## config.mk

```make
export PLATFORM = ihp-sg13g2
export DESIGN_NAME = l1_cmd_scheduler
export DESIGN_NICKNAME = d
export VERILOG_FILES = /design/src/rtl/l1_cmd_scheduler.sv
export SDC_FILE = /design/constraint.sdc
export NUM_CORES = 1
export LEC_CHECK = 0
export BUFFER_PORTS_ARGS = -buffer_cell sg13g2_buf_2
export CORE_MARGIN = 22
export CORE_UTILIZATION = 59
export CTS_CLUSTER_DIAMETER = 60
export CTS_CLUSTER_SIZE = 8
export DETAILED_ROUTE_END_ITERATION = 16
export PLACE_DENSITY = 0.78
export SYNTH_ARGS = -nofsm -noshare
export SYNTH_HDL_FRONTEND = slang
export SYNTH_SLANG_ARGS = --single-unit
```

## constraint.sdc

```tcl
create_clock -name clk -period 3.5 [get_ports clk]
set_clock_uncertainty 0.15 [all_clocks]
set_input_delay 0.7 -clock clk [delete_from_list [all_inputs] [get_ports clk]]
set_output_delay 0.7 -clock clk [all_outputs]
set_load 0.005 [all_outputs]
```

## src/rtl/l1_cmd_scheduler.sv

```systemverilog
// Buffers trace commands and dispatches one per cycle to the data/instruction cache ports.
// Latency: 1 cycle from accept to registered dispatch; cmd_ready drops only when the FIFO is full.
module l1_cmd_scheduler #(
  parameter int         ADDR_W   = 32,
  parameter int         DEPTH    = 8,
  parameter int         CLR_GAP  = 2,
  parameter logic [3:0] NOP_CODE = 4'hF,
  parameter int         CNT_W    = 16
) (
  input  logic              clk,
  input  logic              rst,
  input  logic              cmd_valid,
  output logic              cmd_ready,
  input  logic [3:0]        cmd_n,
  input  logic [ADDR_W-1:0] cmd_addr,
  output logic [3:0]        dc_n,
  output logic [ADDR_W-1:0] dc_address,
  output logic [3:0]        ic_n,
  output logic [ADDR_W-1:0] ic_address,
  output logic              busy,
  output logic [CNT_W-1:0]  issued_cnt,
  output logic [CNT_W-1:0]  dropped_cnt
);

  localparam int             PTR_W    = $clog2(DEPTH);
  localparam logic [PTR_W:0] FULL_CNT = (PTR_W + 1)'(DEPTH);
  localparam logic [3:0]     GAP_INIT = 4'(CLR_GAP);

  typedef enum logic {IDLE, HOLD} state_t;

  logic [3:0]        fifo_n    [DEPTH];
  logic [ADDR_W-1:0] fifo_addr [DEPTH];
  logic [PTR_W-1:0]  wr_ptr, rd_ptr;
  logic [PTR_W:0]    count;
  state_t            state;
  logic [3:0]        gap;

  logic              push, pop, empty, full;
  logic [3:0]        head_n;
  logic [ADDR_W-1:0] head_addr;

  assign empty     = (count == '0);
  assign full      = (count == FULL_CNT);
  assign cmd_ready = !full;
  assign push      = cmd_valid && !full;
  assign pop       = (state == IDLE) && !empty;
  assign head_n    = fifo_n[rd_ptr];
  assign head_addr = fifo_addr[rd_ptr];
  assign busy      = !empty || (state != IDLE);

  always_ff @(posedge clk) begin
    if (push) begin
      fifo_n[wr_ptr]    <= cmd_n;
      fifo_addr[wr_ptr] <= cmd_addr;
    end
  end

  // Power-of-two depth lets the pointers wrap naturally.
  always_ff @(posedge clk or posedge rst) begin
    if (rst) begin
      wr_ptr <= '0;
      rd_ptr <= '0;
      count  <= '0;
    end else begin
      if (push) wr_ptr <= wr_ptr + 1'b1;
      if (pop)  rd_ptr <= rd_ptr + 1'b1;
      case ({push, pop})
        2'b10:   count <= count + 1'b1;
        2'b01:   count <= count - 1'b1;
        default: count <= count;
      endcase
    end
  end

  always_ff @(posedge clk or posedge rst) begin
    if (rst) begin
      state       <= IDLE;
      gap         <= '0;
      dc_n        <= NOP_CODE;
      ic_n        <= NOP_CODE;
      dc_address  <= '0;
      ic_address  <= '0;
      issued_cnt  <= '0;
      dropped_cnt <= '0;
    end else begin
      dc_n <= NOP_CODE;
      ic_n <= NOP_CODE;
      case (state)
        IDLE: begin
          if (pop) begin
            case (head_n)
              4'd0, 4'd1, 4'd3, 4'd4: begin
                dc_n       <= head_n;
                dc_address <= head_addr;
                if (issued_cnt != '1) issued_cnt <= issued_cnt + 1'b1;
              end
              4'd2: begin
                ic_n       <= head_n;
                ic_address <= head_addr;
                if (issued_cnt != '1) issued_cnt <= issued_cnt + 1'b1;
              end
              4'd8, 4'd9: begin
                dc_n       <= head_n;
                dc_address <= head_addr;
                ic_n       <= head_n;
                ic_address <= head_addr;
                state      <= HOLD;
                gap        <= GAP_INIT;
                if (issued_cnt != '1) issued_cnt <= issued_cnt + 1'b1;
              end
              default: begin
                if (dropped_cnt != '1) dropped_cnt <= dropped_cnt + 1'b1;
              end
            endcase
          end
        end
        HOLD: begin
          // The cycle that sees gap==1 is the last forced NOP.
          if (gap == 4'd1) state <= IDLE;
          gap <= gap - 1'b1;
        end
      endcase
    end
  end

endmodule

```

# --- Word-level counts from Yosys, hierarchy flattened ---
# Memories as Yosys holds them, arrays and structs flattened.
# Index checks and enable logic that the tools add are counted.
totals:
  word_cells: 69
  mem_bits_rw: 288
  ff_bits: 119
  input_bits: 39
  mem_count: 2
memory_table:
  columns: ["name", "depth", "word_bits", "read_ports", "rd_clocked_by_memory_dff", "wr", "line_no", "text"]
  rows:
  - ["fifo_addr", 8, 32, 1, 0, 1, "32", "logic [ADDR_W-1:0] fifo_addr [DEPTH];"]
  - ["fifo_n", 8, 4, 1, 0, 1, "31", "logic [3:0] fifo_n [DEPTH];"]
classes:
  n_eq_ne: 14
  add_sub_neg: 7
  mux: 16
  reduce_logical: 17
  n_bitwise: 2
ops:
  columns: ["cell", "count"]
  rows:
  - ["$add A16 B1 Y16 const B", 2]
  - ["$mux W4", 8]
  - ["$ne A16 B16 Y1 const B", 2]
  - ["$pmux W4 S2", 2]
  - ["$eq A4 B4 Y1 const B", 3]
  - ["$eq A4 B1 Y1 const B", 2]
  - ["$eq A4 B2 Y1 const B", 2]
  - ["$logic_not A4 Y1", 2]
  - ["$reduce_and A4 Y1", 2]
  - ["$sub A4 B1 Y4 const B", 2]
  - ["$reduce_or A7 Y1", 1]
  - ["$add A3 B1 Y3 const B", 2]
  - ["$reduce_and A3 Y1", 2]
  - ["$reduce_or A6 Y1", 1]
  - ["$mux W1", 5]
  - ["$add A4 B1 Y4 const B", 1]
  - ["$eq A4 B3 Y1 const B", 1]
  - ["$reduce_or A3 Y1", 1]
  - ["$eq A2 B1 Y1 const B", 1]
  - ["$eq A2 B2 Y1 const B", 1]
  - ["$logic_and A1 B1 Y1", 2]
  - ["$logic_not A1 Y1", 2]
  - ["$ne A2 B1 Y1 const B", 1]
  - ["$ne A2 B2 Y1 const B", 1]
  - ["other kinds (6)", 7]

# --- Logic depth before layout (Yosys ltp) ---
# Gate-level depths: netlist of the first run.
# An unclocked memory read counts as a cell.
logic_depth:
  ltp_word: 6
  depth_mapped: 11
  ltp_nobuf: 7

# --- Worst setup path before layout of the first run ---
# No wires, ideal clock.
synth_path:
  path_type: "input to register"
  startpoint: "input port cmd_valid"
  endpoint: "memory fifo_addr[0][10]"
  setup_time_ps: 122
  t_arrival_ps: 1576
  path_stages: 6
  slack_ps: 1652
  required_time_ps: 3228
  cell_sequence: "buf_1 nand2_1 nor4_1 buf_2 buf_2 mux2_1"
synth_between:
  elab_chain_len: 3
synth_lines:
  columns: ["element", "line_no", "text"]
  rows:
  - ["start, declared", "12", "input logic cmd_valid,"]
  - ["$logic_and A1 B1 Y1", "45", "assign push = cmd_valid && !full;"]
  - ["$mux W1", "52", "if (push) begin"]
  - ["$mux W1 (implied by the code)", "54", "fifo_addr[wr_ptr] <= cmd_addr;"]
  - ["end, declared", "32", null]
# Every way passes these cells.

# --- Worst setup path in the final report of the first run ---
layout_path:
  startpoint: "register rd_ptr[0]"
  endpoint: "register ic_address[24]"
layout_between:
  elab_chain_len: 4
layout_lines:
  columns: ["element", "line_no", "text"]
  rows:
  - ["start, declared", "33", "logic [PTR_W-1:0] wr_ptr, rd_ptr;"]
  - ["start signal, assigned", "66", "if (pop) rd_ptr <= rd_ptr + 1'b1;"]
  - ["$mem_v2 Z8 W4", null, null]
  - ["$eq A4 B4 Y1 / $eq A4 B2 Y1 (equally long branches)", "91", "case (head_n)"]
  - ["$reduce_or A3 Y1 (no line)", null, null]
  - ["$reduce_and A3 Y1 (no line)", null, null]
  - ["end signal, assigned", "99", "ic_address <= head_addr;"]
  - ["end signal, assigned", "106", "ic_address <= head_addr;"]
  - ["end, declared", "19", "output logic [ADDR_W-1:0] ic_address,"]
# Several ways; a longest one is shown, not always the timed one.
# A chain may end at the register's enable or synchronous reset.

==> Flow_metrics.wiki, run 1 <==
{| class="wikitable"
! Metric !! Value
|-
| Outcome || complete, no violations
|-
| Sink of the worst hold path || dropped_cnt[3]
|-
| Final Wtd Congestion || 0.5004
|-
| Number of global-route vias before repair || 11273
|-
| Number of tap instances || 0
|-
| Reg2reg end || ic_address[24]
|-
| Critical Path Start Type || register
|-
| Number of cells on the worst hold path || 1
|-
| Highest-count cells in the layout ignoring fill and taps || 407 x dfrbpq_1, 392 x mux2_1, 288 x tiehi, 151 x buf_2, 101 x buf_1
|-
| Power density over the cells || 508.6 nW/um^2
|-
| Worst Reg2Reg Path Length in Cells || 9
|-
| CTS buffer count || ~60
|-
| Core Footprint || roughly 55000 um^2
|-
| Count of mapped cells out of synthesis || 1200
|-
| Setup TNS || 0 ns
|-
| Fmax || around 390 MHz
|-
| Cell family with most CP delay || buffers and inverters
|-
| Detailed-router iteration count before antenna repair || 4
|-
| Maximum vdd drop || slightly above 7000 uV
|-
| Critical hold path startpoint || dropped_cnt[3]
|-
| Maximum fanout encountered on the critical timing path || 8
|-
| Static leakage || 1334 nW
|-
| Die width || 280.1 um
|-
| Required time of the worst setup path || 3.56 ns
|-
| Synth-to-Final Area Change || 18.26%
|-
| Classification of the worst-slack hold path || register to register
|-
| Via Count || roughly 10000
|-
| Clock tree sinks || about 400
|-
| Most frequent standard cell in the layout excluding fill and tap cells || dfrbpq_1
|-
| Max-slew violation count || 0
|-
| Gates resized, CTS repair || 0
|-
| Remaining DRCs || 0
|-
| Arrival time at the worst endpoint || ~2.6 ns
|-
| Slew at the pin closest to its max-slew limit || 0.5756 ns
|-
| Antenna diode count || 0
|-
| Unrepaired setup endpoints after global routing || false
|-
| Congestion Overflow GR || 0
|-
| FP Rows || 62
|-
| Critical Path, Cell by Cell || buf_1, mux4_1, mux2_1, inv_1, or3_1, a21o_1, buf_2, buf_1, mux2_1
|-
| CTS tree || built
|-
| Clk Tree Root Cell || buf_8
|-
| Number of buffers inserted to repair setup after CTS || 0
|-
| Number of register bits inferred by synthesis || approximately 410
|-
| Start of the worst register-to-register path || rd_ptr[0]
|-
| Post-DRT Antenna Nets || 0
|-
| Total Wirelength || roughly 55000 um
|-
| Crit path max-delay cell type || a21o_1
|-
| # H-tree levels || 3
|-
| Crit. End Element || register
|-
| Vias per std cell || ~6.0
|-
| Number of antenna violations at the first check in global routing || 0
|-
| Clock transition at the registers of the reported paths || around 0.03 ns
|-
| Netlist area before placement || around 33000 um^2
|-
| Die Span Y || 280.1 um
|-
| Number of violations of the max-capacitance limit || 0
|-
| GRT Total Usage || 9.140%
|-
| Total Die Area || 78450 um^2
|-
| Number of distinct library cell variants in the gate-level netlist after synthesis || 30
|-
| Worst reg2reg setup slack || about 0.95 ns
|-
| Peak per-stage delay on the critical path || 0.35 ns
|-
| Worst-skew pair later-pin latency || roughly 0.33 ns
|-
| Routed length per placed instance || about 32 um
|-
| Maximum root-to-sink buffer count || 3
|-
| Sequential area share after synthesis || between 60% and 70%
|-
| CTS Hold Buffers Added || 0
|-
| Initial Util || approximately three fifths
|-
| First-pass GRT wire length || ~84000 um
|-
| Synth warn || 1
|-
| Slew headroom || between 70% and 80%
|-
| Layout cell share with drive strength beyond 1 || between 10% and 20%
|-
| Number of setup violations in the final report || 0
|-
| Worst hold slack after final layout || 0.1355 ns
|-
| Number of hold violations in the final report || 0
|-
| Startpoint-to-endpoint class of the critical path || register to register
|-
| Shortest period the worst path allows || roughly 2.6 ns
|-
| Average size of a mapped cell || approximately 27 um^2
|-
| Initial drt markers || roughly 280
|-
| Fraction of the cycle the final worst path needs || about 73%
|-
| Number of placed I/O pins || roughly 150
|-
| Total buffers and inverters traversed by the critical path || 4
|-
| Pin count of the biggest net entering global routing || 9
|-
| DP Wirelength || just over 40000 um
|-
| Port bufs || between 100 and 150
|-
| Number of max-fanout violations in the final report || 0
|-
| Net total in the final layout || about 1700
|}
routing by layer:
| metal | global-route usage, % | wire [um] | part of all wire (%) |
|---|---|---|---|
| Metal2 | 22.34 | 29440 | 54 |
| Metal3 | 14.98 | 25030 | 46 |
| Metal4 | 0 | 405 | 0.74 |
| Metal5 | 0 | 0 | 0 |
where the power goes:
group / total (mW) / internal [mW] / switching [mW]
combinational: 5.71 / 3.47 / 2.24
sequential: 10.2 / 9.42 / 0.810
clock: 3.85 / 2.54 / 1.31
logic make-up after synthesis:
logic type	Yosys count	synth area share, %
flip-flops	407	60.63
buffers and inverters	147	3.520
AO/OA/AOI/OAI	20	0.5792
other	1	0.02207
multiplexers	464	29.97
AND/OR/NAND/NOR	122	3.559
XOR/XNOR	39	1.721
worst max-delay path by stage:
stage,from,endpoint,slack [ns],cells after the start
after floorplan,rst,count[0],0.40,1
after global placement,rd_ptr[2],dc_address[13],0.99,10
after detailed placement,rd_ptr[0],ic_address[24],0.93,9
after CTS,rd_ptr[0],ic_address[24],0.93,9
after global routing,rd_ptr[2],dc_address[18],0.76,10
final,rd_ptr[0],ic_address[24],0.95,9
sequential cells by signal (all words and copies together), names as in the netlist:
register,count
count,4
dc_address,32
dc_n,4
dropped_cnt,16
fifo_addr,256
fifo_n,32
gap,4
ic_address,32
ic_n,4
issued_cnt,16
rd_ptr,3
state,1
wr_ptr,3
Yosys cell counts:
| library cell | number | share of area, % |
|---|---|---|
| dfrbpq_1 | 407 | 61 |
| mux2_1 | 392 | 22 |
| nand4_1 | 4 | 0.13 |
| buf_8 | 2 | 0.14 |
| buf_1 | 65 | 1.4 |
| nand2b_1 | 8 | 0.22 |
| nand3_1 | 15 | 0.41 |
| nor4_1 | 11 | 0.36 |
| buf_4 | 2 | 0.088 |
| a21o_1 | 2 | 0.077 |
| nor3_1 | 15 | 0.41 |
| o21ai_1 | 13 | 0.36 |
| and4_1 | 7 | 0.31 |
| a22oi_1 | 1 | 0.033 |
| or3_1 | 3 | 0.12 |
| inv_1 | 27 | 0.45 |
| or2_1 | 4 | 0.11 |
| tiehi | 1 | 0.022 |
| mux4_1 | 72 | 8.3 |
| a21oi_1 | 4 | 0.11 |
| buf_2 | 51 | 1.4 |
| nand2_1 | 20 | 0.44 |
| nor2_1 | 17 | 0.38 |
| or4_1 | 2 | 0.088 |
| xnor2_1 | 19 | 0.84 |
| and3_1 | 4 | 0.15 |
| nor3_2 | 4 | 0.20 |
| xor2_1 | 20 | 0.88 |
| and2_1 | 5 | 0.14 |
| nor2b_1 | 3 | 0.083 |
final cells by class:
| cell class | instances | area (um^2) |
|---|---|---|
| Inverter | 27 | 147.0 |
| Clock inverter | 3 | 16.33 |
| Timing Repair Buffer | 253 | 2117 |
| Multi-Input combinational cell | 645 | 11780 |
| Fill cell | 2212 | 16340 |
| Sequential cell | 407 | 19940 |
| Tie cell | 288 | 2090 |
| Clock buffer | 67 | 2800 |
stage by stage:
stage	power [mW]	instances	util, %	setup slack [ns]	cell area (um^2)
2_1_floorplan	14.53	1487	-	0.4034	34970
3_3_place_gp	15.86	1620	65.31	0.9933	36080
3_5_place_dp	16.03	1620	65.31	0.9281	36080
4_1_cts	19.91	1690	70.41	0.9291	38890
5_1_grt	20.61	1690	70.41	0.7646	38890
6_report	19.78	1690	70.41	0.9471	38890
Power figures use the tool's default switching activity.
==> run 2, diff against run 1 <==
- clock period: 3.5 -> 2.56 ns (I/O delays scaled with it)
==> Flow_metrics.wiki, run 2 (synthesis results as in run 1) <==
{| class="wikitable"
! Metric !! Value
|-
| GRT Total Usage || 9.002% (-0.14 points)
|-
| Gates resized, CTS repair || 0 (unchanged)
|-
| Die Span Y || 280.1 um (unchanged)
|-
| Routed length per placed instance || 31.81 um (-2.0%)
|-
| Max-slew violation count || 0 (unchanged)
|-
| CTS tree || built
|-
| Outcome || complete, no violations
|-
| Synth-to-Final Area Change || 18.64%
|-
| Switching Fraction || 21.98% (-0.054 points)
|-
| Setup TNS || 0 ns (unchanged)
|-
| Number of hold violations in the final report || 0 (unchanged)
|-
| Fill cells || 2172 (-1.8%)
|-
| Unrepaired setup endpoints after global routing || false
|-
| Fraction of the cycle the final worst path needs || 88.54% (+16 points)
|-
| Power density over the cells || 693.6 nW/um^2 (+36%)
|-
| Net total in the final layout || 1734 (+0.70%)
|-
| Peak per-stage delay on the critical path || 0.33 ns (-0.02 ns)
|-
| Congestion Overflow GR || 0 (unchanged)
|-
| Number of placed I/O pins || 145 (unchanged)
|-
| Most frequent standard cell in the layout excluding fill and tap cells || dfrbpq_1
|-
| CTS buffer count || 61 (unchanged)
|-
| Sequential cell area in the final layout || 19940 um^2 (unchanged)
|-
| Number of cells on the worst hold path || 1 (unchanged)
|-
| Critical path's most frequent cell || buf_1
|-
| Fmax || 441.2 MHz (+13%)
|-
| # H-tree levels || 3 (unchanged)
|-
| Metal4 routed WL || 549 um (+36%)
|-
| Worst hold slack after final layout || 0.1448 ns (+0.009324 ns)
|-
| Number of tap instances || 0 (unchanged)
|-
| Worst-skew pair later-pin latency || 0.34 ns (about the same)
|-
| Area of combinational cells with multiple inputs || 11780 um^2 (unchanged)
|-
| Clock transition at the registers of the reported paths || 0.03 ns (about the same)
|-
| Worst Reg2Reg Path Length in Cells || 8 (-1)
|-
| Proportion of power drawn by the clock network || 19.4% (about the same)
|-
| Number of violations of the max-capacitance limit || 0 (unchanged)
|-
| Layout cell share with drive strength beyond 1 || 14.04% (+0.85 points)
|-
| Number of max-fanout violations in the final report || 0 (unchanged)
|-
| Maximum root-to-sink buffer count || 3 (unchanged)
|-
| FP Rows || 62 (unchanged)
|-
| Register with the highest flop count || fifo_addr
|-
| Share of total power in combinational logic || 28.9% (about the same)
|-
| Antenna diode count || 0 (unchanged)
|-
| Total Wirelength || 54150 um (-1.3%)
|-
| Clk Tree Root Cell || buf_8
|-
| Number of setup violations in the final report || 0 (unchanged)
|-
| Shortest period the worst path allows || 2.267 ns (-0.2864 ns)
|-
| Internal power summed over all cells || 21.11 mW (+37%)
|-
| Critical Path, Cell by Cell || buf_1, mux4_1, mux2_1, o21ai_1, nand4_1, buf_1, nor2_1, xnor2_1
|-
| Die width || 280.1 um (unchanged)
|-
| Number of buffers inserted to repair setup after CTS || 0 (unchanged)
|-
| Vias per std cell || 6.031 (+0.52%)
|-
| Detailed-router iteration count before antenna repair || 5 (+1)
|-
| Static leakage || 1338 nW (+0.25%)
|-
| Metal2 layer wirelength in the final routing || 28850 um (-2.0%)
|-
| Slew at the pin closest to its max-slew limit || 0.4767 ns (-0.09892 ns)
|-
| First-pass GRT wire length || 82680 um (-1.0%)
|-
| Clock tree sinks || 407 (unchanged)
|-
| Classification of the worst-slack hold path || register to register
|-
| Port bufs || 144 (unchanged)
|-
| Switching power || 5.948 mW (+36%)
|-
| Initial Util || 59.54% (unchanged)
|-
| Max FFs per register || 256 (unchanged)
|-
| CTS Hold Buffers Added || 0 (unchanged)
|-
| Maximum fanout encountered on the critical timing path || 8 (unchanged)
|-
| Number of global-route vias before repair || 11346 (+0.65%)
|-
| Startpoint-to-endpoint class of the critical path || register to register
|-
| Slew headroom || 80.99% (+3.9 points)
|-
| Via Count || 10265 (+1.2%)
|-
| Critical Path Start Type || register
|-
| Pin count of the biggest net entering global routing || 9 (unchanged)
|-
| Crit path max-delay cell type || dfrbpq_1
|-
| Maximum vdd drop || 8452 uV (+19%)
|-
| Core Footprint || 55230 um^2 (unchanged)
|-
| DP Wirelength || 40140 um (-0.81%)
|-
| Post-DRT Antenna Nets || 0 (unchanged)
|-
| Total instance count after detailed placement || 1632 (+0.74%)
|-
| Crit. End Element || register
|-
| Total length of routed Metal3 wires || 24750 um (-1.1%)
|-
| Arrival time at the worst endpoint || 2.32 ns (-0.29 ns)
|-
| Initial drt markers || 342 (+21%)
|-
| Highest-count cells in the layout ignoring fill and taps || 407 x dfrbpq_1, 392 x mux2_1, 288 x tiehi, 162 x buf_2, 99 x buf_1
|-
| Total Die Area || 78450 um^2 (unchanged)
|-
| Number of antenna violations at the first check in global routing || 0 (unchanged)
|-
| Seq pwr share || 51.7% (about the same)
|-
| Remaining DRCs || 0 (unchanged)
|-
| Final Wtd Congestion || 0.4976 (-0.56%)
|-
| Number of non-filler instances in the completed layout || 1702 (+0.71%)
|-
| Required time of the worst setup path || 2.61 ns (-0.95 ns)
|}
[run 2: cell types whose count changed in the layout (fill, tap and decap cells not counted)]
| cell | delta |
|---|---|
| inv_1 | -2 |
| buf_4 | +2 |
| inv_2 | +3 |
| buf_1 | -2 |
| buf_2 | +11 |
[run 2: cell type report]
class | instances | share of cell area, %
repair buffers | 265 | 5.780
clock buffers | 66 | 7.115
flip-flops and latches | 407 | 51.10
inverters | 27 | 0.3813
multi-input cells | 645 | 30.20
tie cells | 288 | 5.357
clock inverters | 4 | 0.06510
[run 2: power by group through the flow]
stage               sequential [mW]  clock, mW  combinational [mW]
global route                   14.2       5.50                8.46
global placement               14.0          0                7.71
detailed placement             14.1          0                7.85
CTS                            14.0       5.29                7.91
floorplan                      13.6          0                6.25
finish                         14.0       5.25                7.83
[run 2: per-stage QoR]
step | instance area, um^2 | utilization [%] | power (mW) | setup slack (ns)
after floorplan | 34970 | - | 19.85 | 0.6466
after global placement | 36220 | 65.57 | 21.69 | 0.3871
after detailed placement | 36220 | 65.57 | 21.91 | 0.3118
after CTS | 39020 | 70.64 | 27.21 | 0.3062
after global routing | 39020 | 70.64 | 28.18 | 0.1484
final | 39020 | 70.64 | 27.06 | 0.2935
[run 2: critical path, delay by kind of cell (launching register included)]
| family | cells | cell delay, ns |
|---|---|---|
| AO/OA/AOI/OAI | 1 | 0.18 |
| XOR/XNOR | 1 | 0.11 |
| buffers and inverters | 2 | 0.46 |
| flip-flops | 1 | 0.33 |
| multiplexers | 2 | 0.47 |
| AND/OR/NAND/NOR | 2 | 0.44 |
[run 2: layer usage]
layer,track usage (%),share of wire (%),vias up
Metal1,-,-,5426
Metal2,22.03,53,4742
Metal3,14.72,46,97
Metal4,0,1.0,0
Metal5,0,0,-
[run 2: path summary, 6_finish.rpt]
| kind | from | endpoint | slack [ns] |
|---|---|---|---|
| max | rd_ptr[0] | issued_cnt[6] | 0.29 |
| min reg2reg | dropped_cnt[3] | dropped_cnt[3] | 0.14 |
| min | dropped_cnt[3] | dropped_cnt[3] | 0.14 |
| max reg2reg | rd_ptr[0] | issued_cnt[6] | 0.29 |
| min in group asynchronous | rst | dc_address[3] | 0.34 |
| max in group asynchronous | rst | rd_ptr[1] | 1.23 |
==> run 3, diff against run 2 <==
- clock period: 2.56 -> 2.5 ns (I/O delays scaled with it)
==> Flow_metrics.wiki, run 3 (synthesis results as in run 1) <==
{| class="wikitable"
! Metric !! Value
|-
| Die Span Y || 280.1 um (unchanged)
|-
| Number of setup violations in the final report || 0 (unchanged)
|-
| Gates resized, CTS repair || 0 (unchanged)
|-
| CTS Hold Buffers Added || 0 (unchanged)
|-
| Worst Reg2Reg Path Length in Cells || 8 (unchanged)
|-
| Reg2reg end || dc_address[19]
|-
| Classification of the worst-slack hold path || register to register
|-
| Summed area of non-filler cells in the final layout || 39090 um^2 (+0.20%)
|-
| Number of placed I/O pins || 145 (unchanged)
|-
| Port bufs || 144 (unchanged)
|-
| Fraction of the cycle the final worst path needs || 89.17% (+0.64 points)
|-
| Crit path max-delay cell type || dfrbpq_1
|-
| Total Wirelength || 54130 um (about the same)
|-
| Peak per-stage delay on the critical path || 0.36 ns (+0.03 ns)
|-
| Number of antenna violations at the first check in global routing || 0 (unchanged)
|-
| Core Footprint || 55230 um^2 (unchanged)
|-
| Worst-skew pair later-pin latency || 0.34 ns (about the same)
|-
| Detailed-router iteration count before antenna repair || 4 (-1)
|-
| Synth-to-Final Area Change || 18.88%
|-
| Setup TNS || 0 ns (unchanged)
|-
| Slew headroom || 82.89% (+1.9 points)
|-
| Number of tap instances || 0 (unchanged)
|-
| Unrepaired setup endpoints after global routing || false
|-
| Required time of the worst setup path || 2.56 ns (-0.05 ns)
|-
| Critical path's most frequent cell || mux2_1
|-
| GRT Total Usage || 8.972% (-0.029 points)
|-
| # H-tree levels || 3 (unchanged)
|-
| Final total power || 27.71 mW (+2.4%)
|-
| First-pass GRT wire length || 82480 um (-0.24%)
|-
| Maximum vdd drop || 8338 uV (-1.4%)
|-
| Most frequent standard cell in the layout excluding fill and tap cells || dfrbpq_1
|-
| Number of global-route vias before repair || 11294 (-0.46%)
|-
| Initial drt markers || 304 (-11%)
|-
| Clock tree sinks || 407 (unchanged)
|-
| Number of violations of the max-capacitance limit || 0 (unchanged)
|-
| DP Wirelength || 39890 um (-0.63%)
|-
| Routed length per placed instance || 31.71 um (-0.33%)
|-
| Shortest period the worst path allows || 2.229 ns (-0.03718 ns)
|-
| Maximum root-to-sink buffer count || 3 (unchanged)
|-
| Max FFs per register || 256 (unchanged)
|-
| FP Rows || 62 (unchanged)
|-
| Via Count || 10175 (-0.88%)
|-
| Outcome || complete, no violations
|-
| Remaining DRCs || 0 (unchanged)
|-
| Critical path launch point || rd_ptr[0]
|-
| Crit path capture || dc_address[19]
|-
| Power density over the cells || 708.7 nW/um^2 (+2.2%)
|-
| Clk Tree Root Cell || buf_8
|-
| CTS buffer count || 61 (unchanged)
|-
| Critical Path, Cell by Cell || mux4_1, mux2_1, mux2_1, nor2_1, o21ai_1, buf_2, buf_2, mux2_1
|-
| Number of max-fanout violations in the final report || 0 (unchanged)
|-
| Register with the highest flop count || fifo_addr
|-
| Die width || 280.1 um (unchanged)
|-
| Critical Path Start Type || register
|-
| Clock transition at the registers of the reported paths || 0.03 ns (about the same)
|-
| Final Wtd Congestion || 0.4961 (-0.30%)
|-
| Start of the worst register-to-register path || rd_ptr[0]
|-
| Total Die Area || 78450 um^2 (unchanged)
|-
| Maximum fanout encountered on the critical timing path || 8 (unchanged)
|-
| Cell area after placement || 36300 um^2 (+0.24%)
|-
| CTS tree || built
|-
| Max-slew violation count || 0 (unchanged)
|-
| Vias per std cell || 5.961 (-1.2%)
|-
| Worst reg2reg setup slack || 0.27 ns (-0.02 ns)
|-
| Arrival time at the worst endpoint || 2.29 ns (-0.03 ns)
|-
| Fmax || 448.6 MHz (+1.7%)
|-
| Highest-count cells in the layout ignoring fill and taps || 407 x dfrbpq_1, 392 x mux2_1, 288 x tiehi, 164 x buf_2, 98 x buf_1
|-
| Net total in the final layout || 1737 (+0.17%)
|-
| Crit. End Element || register
|-
| Number of buffers inserted to repair setup after CTS || 0 (unchanged)
|-
| Post-DRT Antenna Nets || 0 (unchanged)
|-
| Antenna diode count || 0 (unchanged)
|-
| Congestion Overflow GR || 0 (unchanged)
|-
| Static leakage || 1326 nW (-0.88%)
|-
| Layout cell share with drive strength beyond 1 || 14.18% (+0.13 points)
|-
| Pin count of the biggest net entering global routing || 9 (unchanged)
|-
| Initial Util || 59.54% (unchanged)
|-
| Startpoint-to-endpoint class of the critical path || register to register
|-
| Slew at the pin closest to its max-slew limit || 0.4289 ns (-0.04780 ns)
|-
| Number of hold violations in the final report || 0 (unchanged)
|}
## run 3: cell types whose count changed in the layout (fill, tap and decap cells not counted)
| cell | change |
|---|---|
| buf_1 | -1 |
| buf_2 | +2 |
| buf_4 | -3 |
| buf_8 | +4 |
| inv_1 | +3 |
## run 3: worst min-delay path by stage
stage | depth (start not counted) | to | slack (ns) | from
after floorplan | 1 | dropped_cnt[9] | 0.12 | dropped_cnt[9]
after global placement | 1 | dropped_cnt[3] | 0.13 | dropped_cnt[3]
after global routing | 1 | issued_cnt[3] | 0.15 | issued_cnt[3]
after CTS | 1 | dropped_cnt[9] | 0.14 | dropped_cnt[9]
final | 1 | dropped_cnt[9] | 0.14 | dropped_cnt[9]
after detailed placement | 1 | dropped_cnt[9] | 0.13 | dropped_cnt[9]
## run 3: layer usage
| layer | up-vias | track usage, % | wire length, um |
|---|---|---|---|
| Metal5 | - | 0 | 19 |
| Metal4 | 2 | 0.01665 | 462 |
| Metal3 | 104 | 14.74 | 24540 |
| Metal2 | 4642 | 21.86 | 29110 |
| Metal1 | 5427 | - | - |
## run 3: stage by stage
step	setup WS, ns	hold slack, ns	util [%]	cells
final	0.2706	0.1377	70.78	1707
after global routing	0.1579	0.1480	70.78	1707
after CTS	0.2735	0.1370	70.78	1707
after detailed placement	0.2828	0.1301	65.72	1635
after global placement	0.3339	0.1307	65.72	1635
after floorplan	0.5986	0.1222	-	1487
## run 3: cell type report
class / instances / area [um^2]
sequential: 407 / 19940
fill: 2198 / 16140
multi-input combinational: 645 / 11780
clock buffer: 65 / 2752
timing repair buffer: 268 / 2341
tie: 288 / 2090
inverter: 27 / 148.8
clock inverter: 7 / 41.73
## run 3: power breakdown
group / total (mW) / internal (mW) / switching, mW
Sequential: 14.3 / 13.2 / 1.15
Combinational: 8.04 / 4.93 / 3.10
Clock: 5.34 / 3.50 / 1.84
## run 3: worst max-delay path, delay by kind of cell, from the launching register on
kind            cells  cell delay, ns
compound gates      1            0.21
buf+inv             2            0.43
flops               1            0.36
mux                 4            0.90
simple gates        1            0.04
